### config.mk
export PLATFORM = asap7
export DESIGN_NAME = life_frame_capture
export DESIGN_NICKNAME = d
export VERILOG_FILES = /design/src/rtl/life_pkg.sv /design/src/rtl/life_phase_tracker.sv /design/src/rtl/life_frame_capture.sv
export SDC_FILE = /design/constraint.sdc
export NUM_CORES = 1
export LEC_CHECK = 0
export BUFFER_PORTS_ARGS = -buffer_cell BUFx4_ASAP7_75t_R
export CAP_MARGIN = 40
export CORE_MARGIN = 1
export CORE_UTILIZATION = 30
export CORNER = TC
export CTS_BUF_LIST = BUFx8_ASAP7_75t_R
export CTS_CLUSTER_DIAMETER = 30
export DETAILED_ROUTE_END_ITERATION = 10
export MAX_ROUTING_LAYER = M5
export PLACE_DENSITY = 0.59
export SYNTH_ARGS = -nofsm -noshare
export SYNTH_HDL_FRONTEND = slang
export SYNTH_SLANG_ARGS = --single-unit
### constraint.sdc
# times in ps, capacitances in fF
create_clock -name clk -period 328 [get_ports clk]
set_input_delay 49.2 -clock clk [delete_from_list [all_inputs] [get_ports clk]]
set_output_delay 49.2 -clock clk [all_outputs]
set_load 2 [all_outputs]
### src/rtl/life_pkg.sv
// rtl/life_pkg.sv - shared Life cell state encoding and frame capture FSM types
package life_pkg;

    // Cycles per generation, fixed by the cell's load + 7-step evaluate sequence.
    localparam int GEN_PERIOD = 7;

    // Cell sequencing states; identical encoding to the cell so trackers can mirror it.
    typedef enum logic [2:0] {
        LIFE_LOAD = 3'b000,
        LIFE_S1   = 3'b001,
        LIFE_S2   = 3'b010,
        LIFE_S3   = 3'b011,
        LIFE_S4   = 3'b100,
        LIFE_S5   = 3'b101,
        LIFE_S6   = 3'b110,
        LIFE_S7   = 3'b111
    } life_state_t;

    // Output streaming FSM.
    typedef enum logic {
        IDLE = 1'b0,
        SEND = 1'b1
    } cap_fsm_t;

    // Successor of a cell state: LOAD leaves once, then the loop wraps from last_phase to S1.
    function automatic life_state_t life_next_state(input life_state_t cur,
                                                    input logic [2:0]  last_phase);
        logic [2:0] nxt;
        if ((cur == LIFE_LOAD) || (cur == last_phase)) begin
            return LIFE_S1;
        end
        nxt = cur + 3'd1;
        return life_state_t'(nxt);
    endfunction

endpackage

### src/rtl/life_phase_tracker.sv
// rtl/life_phase_tracker.sv - mirrors the cell state sequence and strobes the capture phase
module life_phase_tracker #(
    parameter int GEN_PERIOD = life_pkg::GEN_PERIOD
) (
    input  logic clk,
    input  logic nrst,
    output logic cap_stb_o
);

    import life_pkg::life_state_t;
    import life_pkg::LIFE_LOAD;
    import life_pkg::LIFE_S1;
    import life_pkg::life_next_state;

    localparam logic [2:0] LAST_PHASE = 3'(GEN_PERIOD);

    life_state_t mirror_q;
    life_state_t mirror_d;

    // Advance the mirror exactly as the cells advance their own state.
    always_comb begin
        mirror_d = life_next_state(mirror_q, LAST_PHASE);
    end

    // Mirror register; shares the cells' reset so both leave LOAD on the same edge.
    always_ff @(posedge clk) begin
        if (!nrst) begin
            mirror_q <= LIFE_LOAD;
        end else begin
            mirror_q <= mirror_d;
        end
    end

    // Phase 1 is the first state after the cells have settled a new generation.
    assign cap_stb_o = (mirror_q == LIFE_S1);

endmodule

### src/rtl/life_frame_capture.sv
// rtl/life_frame_capture.sv - snapshots the Life array once per generation and streams it by row
module life_frame_capture #(
    parameter  int WIDTH      = 8,
    parameter  int HEIGHT     = 6,
    parameter  int GEN_PERIOD = life_pkg::GEN_PERIOD,
    localparam int ROW_W      = (HEIGHT > 1) ? $clog2(HEIGHT) : 1
) (
    input  logic                    clk,
    input  logic                    nrst,
    input  logic [WIDTH*HEIGHT-1:0] alive,
    input  logic                    frame_en,
    input  logic                    ovr_clr,
    output logic                    out_valid,
    input  logic                    out_ready,
    output logic [WIDTH-1:0]        out_data,
    output logic [ROW_W-1:0]        out_row,
    output logic                    out_last,
    output logic [15:0]             out_gen,
    output logic [15:0]             gen_count,
    output logic                    overrun
);

    import life_pkg::cap_fsm_t;
    import life_pkg::IDLE;
    import life_pkg::SEND;

    localparam logic [ROW_W-1:0] LAST_ROW = ROW_W'(HEIGHT - 1);

    cap_fsm_t                     state_q, state_d;
    logic [HEIGHT-1:0][WIDTH-1:0] snap_q, snap_d;
    logic [ROW_W-1:0]             row_q, row_d;
    logic [15:0]                  out_gen_q, out_gen_d;
    logic [15:0]                  gen_count_q, gen_count_d;
    logic                         overrun_q, overrun_d;

    logic cap_stb;
    logic capture_req;
    logic xfer;
    logic last_xfer;
    logic load_frame;
    logic drop_frame;

    life_phase_tracker #(
        .GEN_PERIOD (GEN_PERIOD)
    ) u_phase (
        .clk       (clk),
        .nrst      (nrst),
        .cap_stb_o (cap_stb)
    );

    // A beat is only on offer in SEND, so the handshake is derived from state directly.
    assign capture_req = cap_stb & frame_en;
    assign xfer        = (state_q == SEND) & out_ready;
    assign last_xfer   = xfer & (row_q == LAST_ROW);

    // FSM state register.
    always_ff @(posedge clk) begin
        if (!nrst) begin
            state_q <= IDLE;
        end else begin
            state_q <= state_d;
        end
    end

    // FSM next state: a capture coinciding with the last beat keeps us in SEND.
    always_comb begin
        state_d = state_q;
        case (state_q)
            IDLE:    if (capture_req) state_d = SEND;
            SEND:    if (last_xfer && !capture_req) state_d = IDLE;
            default: state_d = IDLE;
        endcase
    end

    // FSM outputs: beat valid, accept a new frame, or drop a capture as an overrun.
    always_comb begin
        out_valid  = 1'b0;
        load_frame = 1'b0;
        drop_frame = 1'b0;
        case (state_q)
            IDLE: begin
                load_frame = capture_req;
            end
            SEND: begin
                out_valid  = 1'b1;
                load_frame = capture_req & last_xfer;
                drop_frame = capture_req & ~last_xfer;
            end
            default: begin
                out_valid = 1'b0;
            end
        endcase
    end

    // Datapath next state: snapshot, row pointer, frame tag, generation and overrun.
    always_comb begin
        snap_d      = snap_q;
        row_d       = row_q;
        out_gen_d   = out_gen_q;
        gen_count_d = cap_stb ? (gen_count_q + 16'd1) : gen_count_q;
        overrun_d   = overrun_q;

        if (load_frame) begin
            snap_d    = alive;
            row_d     = '0;
            out_gen_d = gen_count_q;
        end else if (last_xfer) begin
            row_d = '0;
        end else if (xfer) begin
            row_d = row_q + ROW_W'(1);
        end

        // A dropped capture outranks a clear arriving on the same edge.
        if (drop_frame) begin
            overrun_d = 1'b1;
        end else if (ovr_clr) begin
            overrun_d = 1'b0;
        end
    end

    // Datapath registers.
    always_ff @(posedge clk) begin
        if (!nrst) begin
            snap_q      <= '0;
            row_q       <= '0;
            out_gen_q   <= '0;
            gen_count_q <= '0;
            overrun_q   <= 1'b0;
        end else begin
            snap_q      <= snap_d;
            row_q       <= row_d;
            out_gen_q   <= out_gen_d;
            gen_count_q <= gen_count_d;
            overrun_q   <= overrun_d;
        end
    end

    // Rows always come from the captured snapshot so live array updates never leak in.
    assign out_data  = snap_q[row_q];
    assign out_row   = row_q;
    assign out_last  = (state_q == SEND) & (row_q == LAST_ROW);
    assign out_gen   = out_gen_q;
    assign gen_count = gen_count_q;
    assign overrun   = overrun_q;

endmodule
==> flow_metrics.tcl, run 1 <==
set metrics [dict create \
    status "finished, violations left" \
    violations "setup timing" \
    hold_viol 0 \
    firstDrtPassIters 4 \
    htree_levels 3 \
    start_util 0.302 \
    cts_buffers 9 \
    grt_pass1_vias 4781 \
    ir_drop_mv 2.62 \
    fin_crit_ps 329 \
    dp_hpwl_um 1180 \
    synth.cell_area_um2 71.9 \
    synth.distinct_cells 28 \
    syn_nets 569 \
    worstReg2RegStart "out_row[1]" \
    ys_ff_latch 88 \
    r2r-end "snap_q[26]" \
    synth_largest_area_cell "DFFHQNx1" \
    synth_top_area_share 0.357 \
    worstSkewPairLatency_ps 55 \
    grt_setup_unrepaired "yes" \
    core_um2 238 \
    die_h_um 17.5 \
    crit_type "flop to output port" \
    cp.required_ps 279 \
    cts_tree "done" \
    worst_slack_ps -1.01 \
    final_common_cell "BUFx4" \
    dp_slack_ps 44.7 \
    gp_congestion 0.592 \
    critPathLaunch "out_row[1]" \
    p_comb_frac 0.178 \
    drt.antenna.violating_nets 0 \
    n_fill_cell 1113 \
    ys_seq_area_frac 0.357 \
    num_rows 57 \
    regToRegSetupSlack_ps 39 \
    finalNonFillerCells 711 \
    root_buffer "BUFx8" \
    worstMarginPinSlew_ps 105 \
    fin_skew_ps 3.06 \
    multi_input_area_um2 38.2 \
    layout_common_cells "98 x BUFx4, 88 x INVx1, 88 x DFFHQNx1" \
    p_int_mw 0.528 \
    cts.sinks 88 \
    clock.fmax_mhz 3040 \
    clockBufferDepth 2 \
    track_usage 0.0826 \
    worstPathMaxFanout 32 \
    grt_pass1_wl_um 2470 \
    final_area_um2 85.3 \
    powerDensity_nw_per_um2 8440 \
    reg2reg_depth 6 \
    io_pins 99 \
    drive_gt1_frac 0.494 \
    startpoint_type "flop" \
    drc 0 \
    drv_slew 0 \
    grt-ovfl-total 0 \
    timing.slew.headroom 0.670 \
    p_seq_frac 0.497 \
    finalSetupViolations 2 \
    max-cap-violations 0 \
    final_nets 645 \
    placement.cell_area_um2 82.8 \
    grt_max_degree 68 \
    dieWidth_um 17.5 \
    wl_per_cell_um 2.25 \
    hp-class "primary input to flop" \
    ys.warnings.count 1 \
    vias 4986 \
    regArea_um2 25.7 \
    p_clk_frac 0.325 \
    wl_um 1600 \
    hold_buffers 0 \
    insertedDiodeCount 0 \
    clkTransAtPathRegs_ps 18 \
    yosys-top-cells-area "DFFHQNx1 36%, AO211x2 21%, OA211x2 13%" \
    cp.arrival_ps 280 \
    leakagePower_nw 81.8 \
    die_area_um2 305 \
    hold_slack_ps 29.5 \
    place_inst 694 \
    p_sw_frac 0.266 \
    port_buffers 98 \
    critPathCaptureType "output port" \
    worstSetupEndpoint "out_data[3]" \
    viasPerCell 7.01 \
    avgSynthCellArea_um2 0.139 \
    syn_inst 516 \
    area_delta_synth_final_pct 18.6 \
    p_sw_mw 0.192 \
    timing.final.crit_share 1.00 \
    drt_iter0_markers 140 \
]
==> synth_stat cells (all sizes together) <==
cell type	n
OR4	8
AOI21	1
AND4	5
AND5	6
DFFHQN	88
OR3	9
AND3	15
OAI21	4
AO21	34
INV	91
XOR2	1
AO31	1
AND2	10
NAND2	26
OR2	2
NOR2	12
AOI211	1
OA211	81
NOR3	1
OA21	2
AO211	64
BUF	48
OR5	5
XNOR2	1
==> power groups by stage <==
stage	combinational [mW]	clock, mW	sequential (mW)
after floorplan	0.0916	0	0.367
after global placement	0.128	0	0.369
after global routing	0.135	0.245	0.358
after detailed placement	0.129	0	0.369
after CTS	0.129	0.236	0.358
final	0.128	0.234	0.358
==> per-stage QoR <==
stage	setup TNS, ps	util	power [mW]
global route	-62.1	0.359	0.738
floorplan	0	-	0.458
global placement	0	0.348	0.497
finish	-1.18	0.359	0.719
detailed placement	0	0.348	0.498
CTS	-3.41	0.359	0.723
==> worst max-delay path: stages, from the launching register on <==
cell and delay (ps):
DFFHQNx1 59, BUFx10 36, NAND2x1 13, OA211x2 35
AO21x1 24, AO21x1 22, BUFx4 28
==> worst min path at each step <==
| stage | start | to | slack, ps | cells after the start |
|---|---|---|---|---|
| floorplan | gen_count[12] | gen_count[12] | 61 | 1 |
| global placement | gen_count[12] | gen_count[12] | 64 | 1 |
| detailed placement | gen_count[12] | gen_count[12] | 67 | 1 |
| CTS | ovr_clr | overrun | 28 | 3 |
| global route | ovr_clr | overrun | 28 | 3 |
| finish | ovr_clr | overrun | 30 | 3 |
==> layout make-up <==
class,count,share of cell area
inverter,91,0.0477
multi-input combinational,289,0.448
tap,114,0.0390
clock buffer,10,0.0205
clock inverter,6,0.00615
timing repair buffer,113,0.138
sequential,88,0.301
==> kinds of logic (layout without fill, tap and decap cells) <==
logic type | after synthesis | count (layout) | share of synthesized area
and+or+nand+nor | 99 | 99 | 0.129
buffers and inverters | 139 | 220 | 0.112
xor gates and xnor gates | 2 | 2 | 0.00446
AOI/OAI and AO/OA | 188 | 188 | 0.397
DFF | 88 | 88 | 0.357
==> registers in the layout, indices dropped and copies added, names as in the netlist <==
name and count:
gen_count 16, u_phase.mirror_q 3, snap_q 48, out_row 3, overrun 1, state_q 1
out_gen 16
==> per-layer routing <==
layer / vias up / routed length, um / global-route usage
M3: 235 / 753 / 0.121
M6: 0 / 0 / -
M1: 1983 / - / -
M4: 60 / 106 / 0.0232
M2: 2708 / 681 / 0.148
M7: - / 0 / -
M5: 0 / 58 / 0.0179
==> what timing repair did <==
item,in CTS,in global routing
endpoints found under the hold margin,0,0
setup endpoints to repair,8,8
resized for setup,5,0
setup buffers,1,0
pin swaps,0,0
Note: power is estimated with default switching activity, not from simulation.
==> run 2: changes to the inputs <==
- GPL_ROUTABILITY_DRIVEN: not set -> 0
- clock period: 328 -> 370 ps (I/O delays scaled with it)
==> run 2 against run 1 <==
Effect of this change:
- the flow now finishes without violations
- flip-flop and latch count stayed put
- clock power down 9.4%
- highest routed layer unchanged
- combinational power down 11%
- wire length up 4.1%
- die area stayed put
- register-to-register slack improved by 3 ps
- critical path depth is the same
- non-clock buffer count fell by 4
- critical endpoint is now out_data[5]
- sequential share of layout area is 0.22 points higher
- core utilization decreased by 0.21 points
- via count fell by 0.10%
==> flow_metrics.tcl, run 2 (synthesized netlist as in run 1, its figures left out) <==
set metrics [dict create \
    cts.sinks 88 \
    grt-ovfl-total 0 \
    port_buffers 98 \
    io_pins 99 \
    finalSetupViolations 0 \
    leakagePower_nw 80.4 \
    grt_max_degree 68 \
    fin_setup_tns_ps 0 \
    powerDensity_nw_per_um2 7580 \
    startpoint_type "flop" \
    layout_common_cells "98 x BUFx4, 91 x INVx1, 86 x DFFHQNx1" \
    place_inst 691 \
    start_util 0.302 \
    final_area_um2 84.8 \
    cp.arrival_ps 300 \
    vias 4981 \
    num_rows 57 \
    critPathCaptureType "output port" \
    cts_tree "done" \
    insertedDiodeCount 0 \
    reg2reg_depth 5 \
    drv_slew 0 \
    clockBufferDepth 2 \
    die_h_um 17.5 \
    ir_drop_mv 2.65 \
    min_to "out_row[0]" \
    root_buffer "BUFx8" \
    clkTransAtPathRegs_ps 18 \
    max-cap-violations 0 \
    placement.cell_area_um2 82.4 \
    final_nets 641 \
    drt.antenna.violating_nets 0 \
    track_usage 0.0861 \
    hold_buffers 0 \
    fin_skew_ps 3.26 \
    htree_levels 3 \
    grt_pass1_wl_um 2540 \
    drt_iter0_markers 156 \
    timing.slew.headroom 0.474 \
    worstPathMaxFanout 32 \
    crit_type "flop to output port" \
    cts_buffers 9 \
    regMostFlops "snap_q" \
    drc 0 \
    hp-class "primary input to flop" \
    dieWidth_um 17.5 \
    die_area_um2 305 \
    n_fill_cell 1094 \
    min_from "out_ready" \
    grt_pass1_vias 4715 \
    wl_um 1670 \
    viasPerCell 7.05 \
    clock.fmax_mhz 2810 \
    firstDrtPassIters 3 \
    critPathLaunch "out_row[1]" \
    dp_hpwl_um 1190 \
    regToRegSetupSlack_ps 42 \
    hold_slack_ps 36.2 \
    holdPathStages 3 \
    worstSkewPairLatency_ps 55 \
    area_delta_synth_final_pct 17.9 \
    largest_reg_flops 48 \
    worstMarginPinSlew_ps 168 \
    status "completed" \
    finalNonFillerCells 707 \
    r2r-end "out_gen[5]" \
    grt_setup_unrepaired "no" \
    hold_viol 0 \
    drive_gt1_frac 0.489 \
    final_core_util 0.357 \
    timing.final.crit_share 0.962 \
    core_um2 238 \
    cp.required_ps 315 \
    worstReg2RegStart "u_phase.mirror_q[1]" \
    wl_per_cell_um 2.36 \
    final_common_cell "BUFx4" \
    fin_crit_ps 356 \
]
## run 2: cell types whose count changed in the layout (fill, tap and decap cells not counted), sizes merged
| cell | before | now |
|---|---|---|
| INV | 97 | 95 |
| BUF | 123 | 121 |
## run 2: how the worst max path moves through the flow
stage	to	slack (ps)	cells past startpoint
after global routing	out_data[5]	5	6
final	out_data[5]	14	6
after global placement	out_data[6]	73	6
after detailed placement	out_data[5]	62	5
after floorplan	out_data[6]	105	5
after CTS	out_data[6]	7	6
## run 2: critical path, stage by stage (launching register included)
cell and delay [ps]:
DFFHQNx2 73, BUFx6f 38, NOR2x1 21, AO21x1 30, AO21x1 24, AO21x1 22, BUFx4 28
## run 2: what timing repair did
item,4_1_cts,5_1_grt
setup buffers,0,0
endpoints found under the hold margin,0,0
gates resized for setup,1,1
setup endpoints to repair,1,5
## run 2: layout make-up
type,count,area [um2],share of cell area
clock inverters,4,0.233,0.00275
inverters,91,4.05,0.0478
multi-input cells,289,38.2,0.450
flip-flops and latches,88,25.7,0.303
clock buffers,12,2.10,0.0248
well taps,114,3.32,0.0392
repair buffers,109,11.2,0.132
## run 2: layer usage
layer / GRT usage / wire (um) / vias to the layer above / part of all wire
M3: 0.126 / 783 / 250 / 0.47
M2: 0.154 / 698 / 2692 / 0.42
M1: - / - / 1975 / -
M5: 0.0204 / 68 / 0 / 0.041
M7: - / 0 / - / 0
M6: - / 0 / 0 / 0
M4: 0.0236 / 114 / 64 / 0.068
## run 2: stage by stage
| stage | total power, mW | setup slack, ps |
|---|---|---|
| floorplan | 0.406 | 105 |
| global placement | 0.441 | 72.6 |
| detailed placement | 0.442 | 62.3 |
| CTS | 0.647 | 6.76 |
| global route | 0.660 | 5.33 |
| finish | 0.643 | 14.1 |
## run 2: report_power, final
part / internal, mW / switching (mW)
logic: 0.0605 / 0.0533
registers: 0.308 / 0.00966
clock network: 0.113 / 0.0989
total: 0.481 / 0.162
==> run 3: changes to the inputs <==
- CTS_BUF_LIST: BUFx8_ASAP7_75t_R -> BUFx8_ASAP7_75t_R BUFx16f_ASAP7_75t_R
- clock period: 370 -> 340 ps (I/O delays scaled with it)
==> run 3 against run 2 <==
Effect of this change:
- die area is the same
- core utilization is 0.36 points higher
- total power is 13% higher
- combinational power is 9% higher
- via count shrank 1.3%
- flip-flop and latch count stayed put
- critical path type unchanged
- largest cell class unchanged
==> flow_metrics.tcl, run 3 (synthesized netlist as in run 1, its figures left out) <==
set metrics [dict create \
    status "completed" \
    worst_slack_ps 11.1 \
    reg2reg_depth 5 \
    fin_setup_tns_ps 0 \
    critPathCaptureType "output port" \
    worstReg2RegStart "out_row[0]" \
    min_to "overrun" \
    track_usage 0.0855 \
    htree_levels 3 \
    num_rows 57 \
    drt-m2-wl_um 667 \
    io_pins 99 \
    final_core_util 0.360 \
    cts_tree "done" \
    final_nets 644 \
    worstPathMaxFanout 32 \
    viasPerCell 6.92 \
    firstDrtPassIters 4 \
    clock.fmax_mhz 3040 \
    timing.slew.headroom 0.599 \
    grt-ovfl-total 0 \
    min_from "ovr_clr" \
    max-cap-violations 0 \
    dp_hpwl_um 1190 \
    drv_slew 0 \
    final_common_cell "BUFx4" \
    vias 4915 \
    port_buffers 98 \
    m3_length_um 762 \
    hp-class "primary input to flop" \
    cts.sinks 88 \
    startpoint_type "flop" \
    largest_reg_flops 48 \
    finalSetupViolations 0 \
    insertedDiodeCount 0 \
    timing.final.crit_share 0.967 \
    grt_max_degree 68 \
    ir_drop_mv 2.87 \
    layout_common_cells "98 x BUFx4, 90 x INVx1, 87 x DFFHQNx1" \
    dp_slack_ps 36.8 \
    holdPathStages 3 \
    grt_pass1_wl_um 2530 \
    start_util 0.302 \
    cp.arrival_ps 278 \
    clkTransAtPathRegs_ps 18 \
    drive_gt1_frac 0.493 \
    worstMarginPinSlew_ps 128 \
    cp.required_ps 289 \
    core_um2 238 \
    wl_um 1640 \
    root_buffer "BUFx8" \
    drc 0 \
    hold_viol 0 \
    drt_iter0_markers 89 \
    grt_setup_unrepaired "no" \
    crit_type "flop to output port" \
    fin_skew_ps 2.93 \
    fin_crit_ps 329 \
    wl_per_cell_um 2.31 \
    dieWidth_um 17.5 \
    r2r-end "out_gen[4]" \
    clockBufferDepth 2 \
    area_delta_synth_final_pct 19.1 \
    worstSkewPairLatency_ps 55 \
    grt_pass1_vias 4707 \
    cts_buffers 9 \
    powerDensity_nw_per_um2 8450 \
    drt.antenna.violating_nets 0 \
    die_area_um2 305 \
    wl_m4_um 114 \
    die_h_um 17.5 \
    regToRegSetupSlack_ps 40 \
    regMostFlops "snap_q" \
    leakagePower_nw 82.2 \
]
## run 3: cell count changes in the layout (fill, tap and decap cells not counted), sizes merged
cell / before / now
BUF: 121 / 124
## run 3: per-layer routing
metal / GRT usage / vias up / part of all wire
M4: 0.0260 / 65 / 0.070
M3: 0.124 / 221 / 0.47
M1: - / 1981 / -
M7: - / - / 0
M2: 0.147 / 2648 / 0.41
M5: 0.0255 / 0 / 0.057
M6: - / 0 / 0
## run 3: worst max path at each step
stage                          start           to  slack, ps  cells after the start
after detailed placement  out_row[0]  out_data[5]         37                      5
final                     out_row[1]  out_data[5]         11                      6
after floorplan           out_row[1]  out_data[6]         79                      5
after global placement    out_row[0]  out_data[0]         49                      5
after CTS                 out_row[0]  out_data[0]        0.2                      5
after global routing      out_row[1]  out_data[0]          1                      6
## run 3: final cells by class
type | instances | area, um2
tap | 114 | 3.32
inverter | 91 | 4.07
sequential | 88 | 25.7
clock inverter | 4 | 0.262
fill | 1079 | 152
multi-input combinational | 289 | 38.2
timing repair buffer | 112 | 11.7
clock buffer | 12 | 2.39
## run 3: critical path: stages (launching register included)
cell and delay [ps]:
DFFHQNx1 59, BUFx10 36, NAND2x2 12, OA211x2 36
AO21x1 24, AO21x1 21, BUFx4 27
## run 3: through the flow
step | instance area, um2 | instances | power, mW | hold WS, ps
5_1_grt | 85.6 | 710 | 0.744 | 28.8
6_report | 85.6 | 710 | 0.724 | 31.5
3_3_place_gp | 82.6 | 692 | 0.480 | 64.0
4_1_cts | 85.3 | 708 | 0.727 | 29.8
3_5_place_dp | 82.6 | 692 | 0.480 | 64.9
2_1_floorplan | 71.9 | 516 | 0.442 | 61.3
## run 3: report_power, final
group | internal, mW | total, mW | switching (mW)
logic | 0.0663 | 0.124 | 0.0573
clock network | 0.144 | 0.254 | 0.111
registers | 0.335 | 0.346 | 0.0110
total | 0.545 | 0.724 | 0.179
## run 3: what timing repair did
item,in CTS,in global routing
endpoints found under the setup margin,8,8
pin swaps,0,0
hold buffers,0,0
gates resized for setup,2,3
setup buffers,0,2
gates cloned,0,0
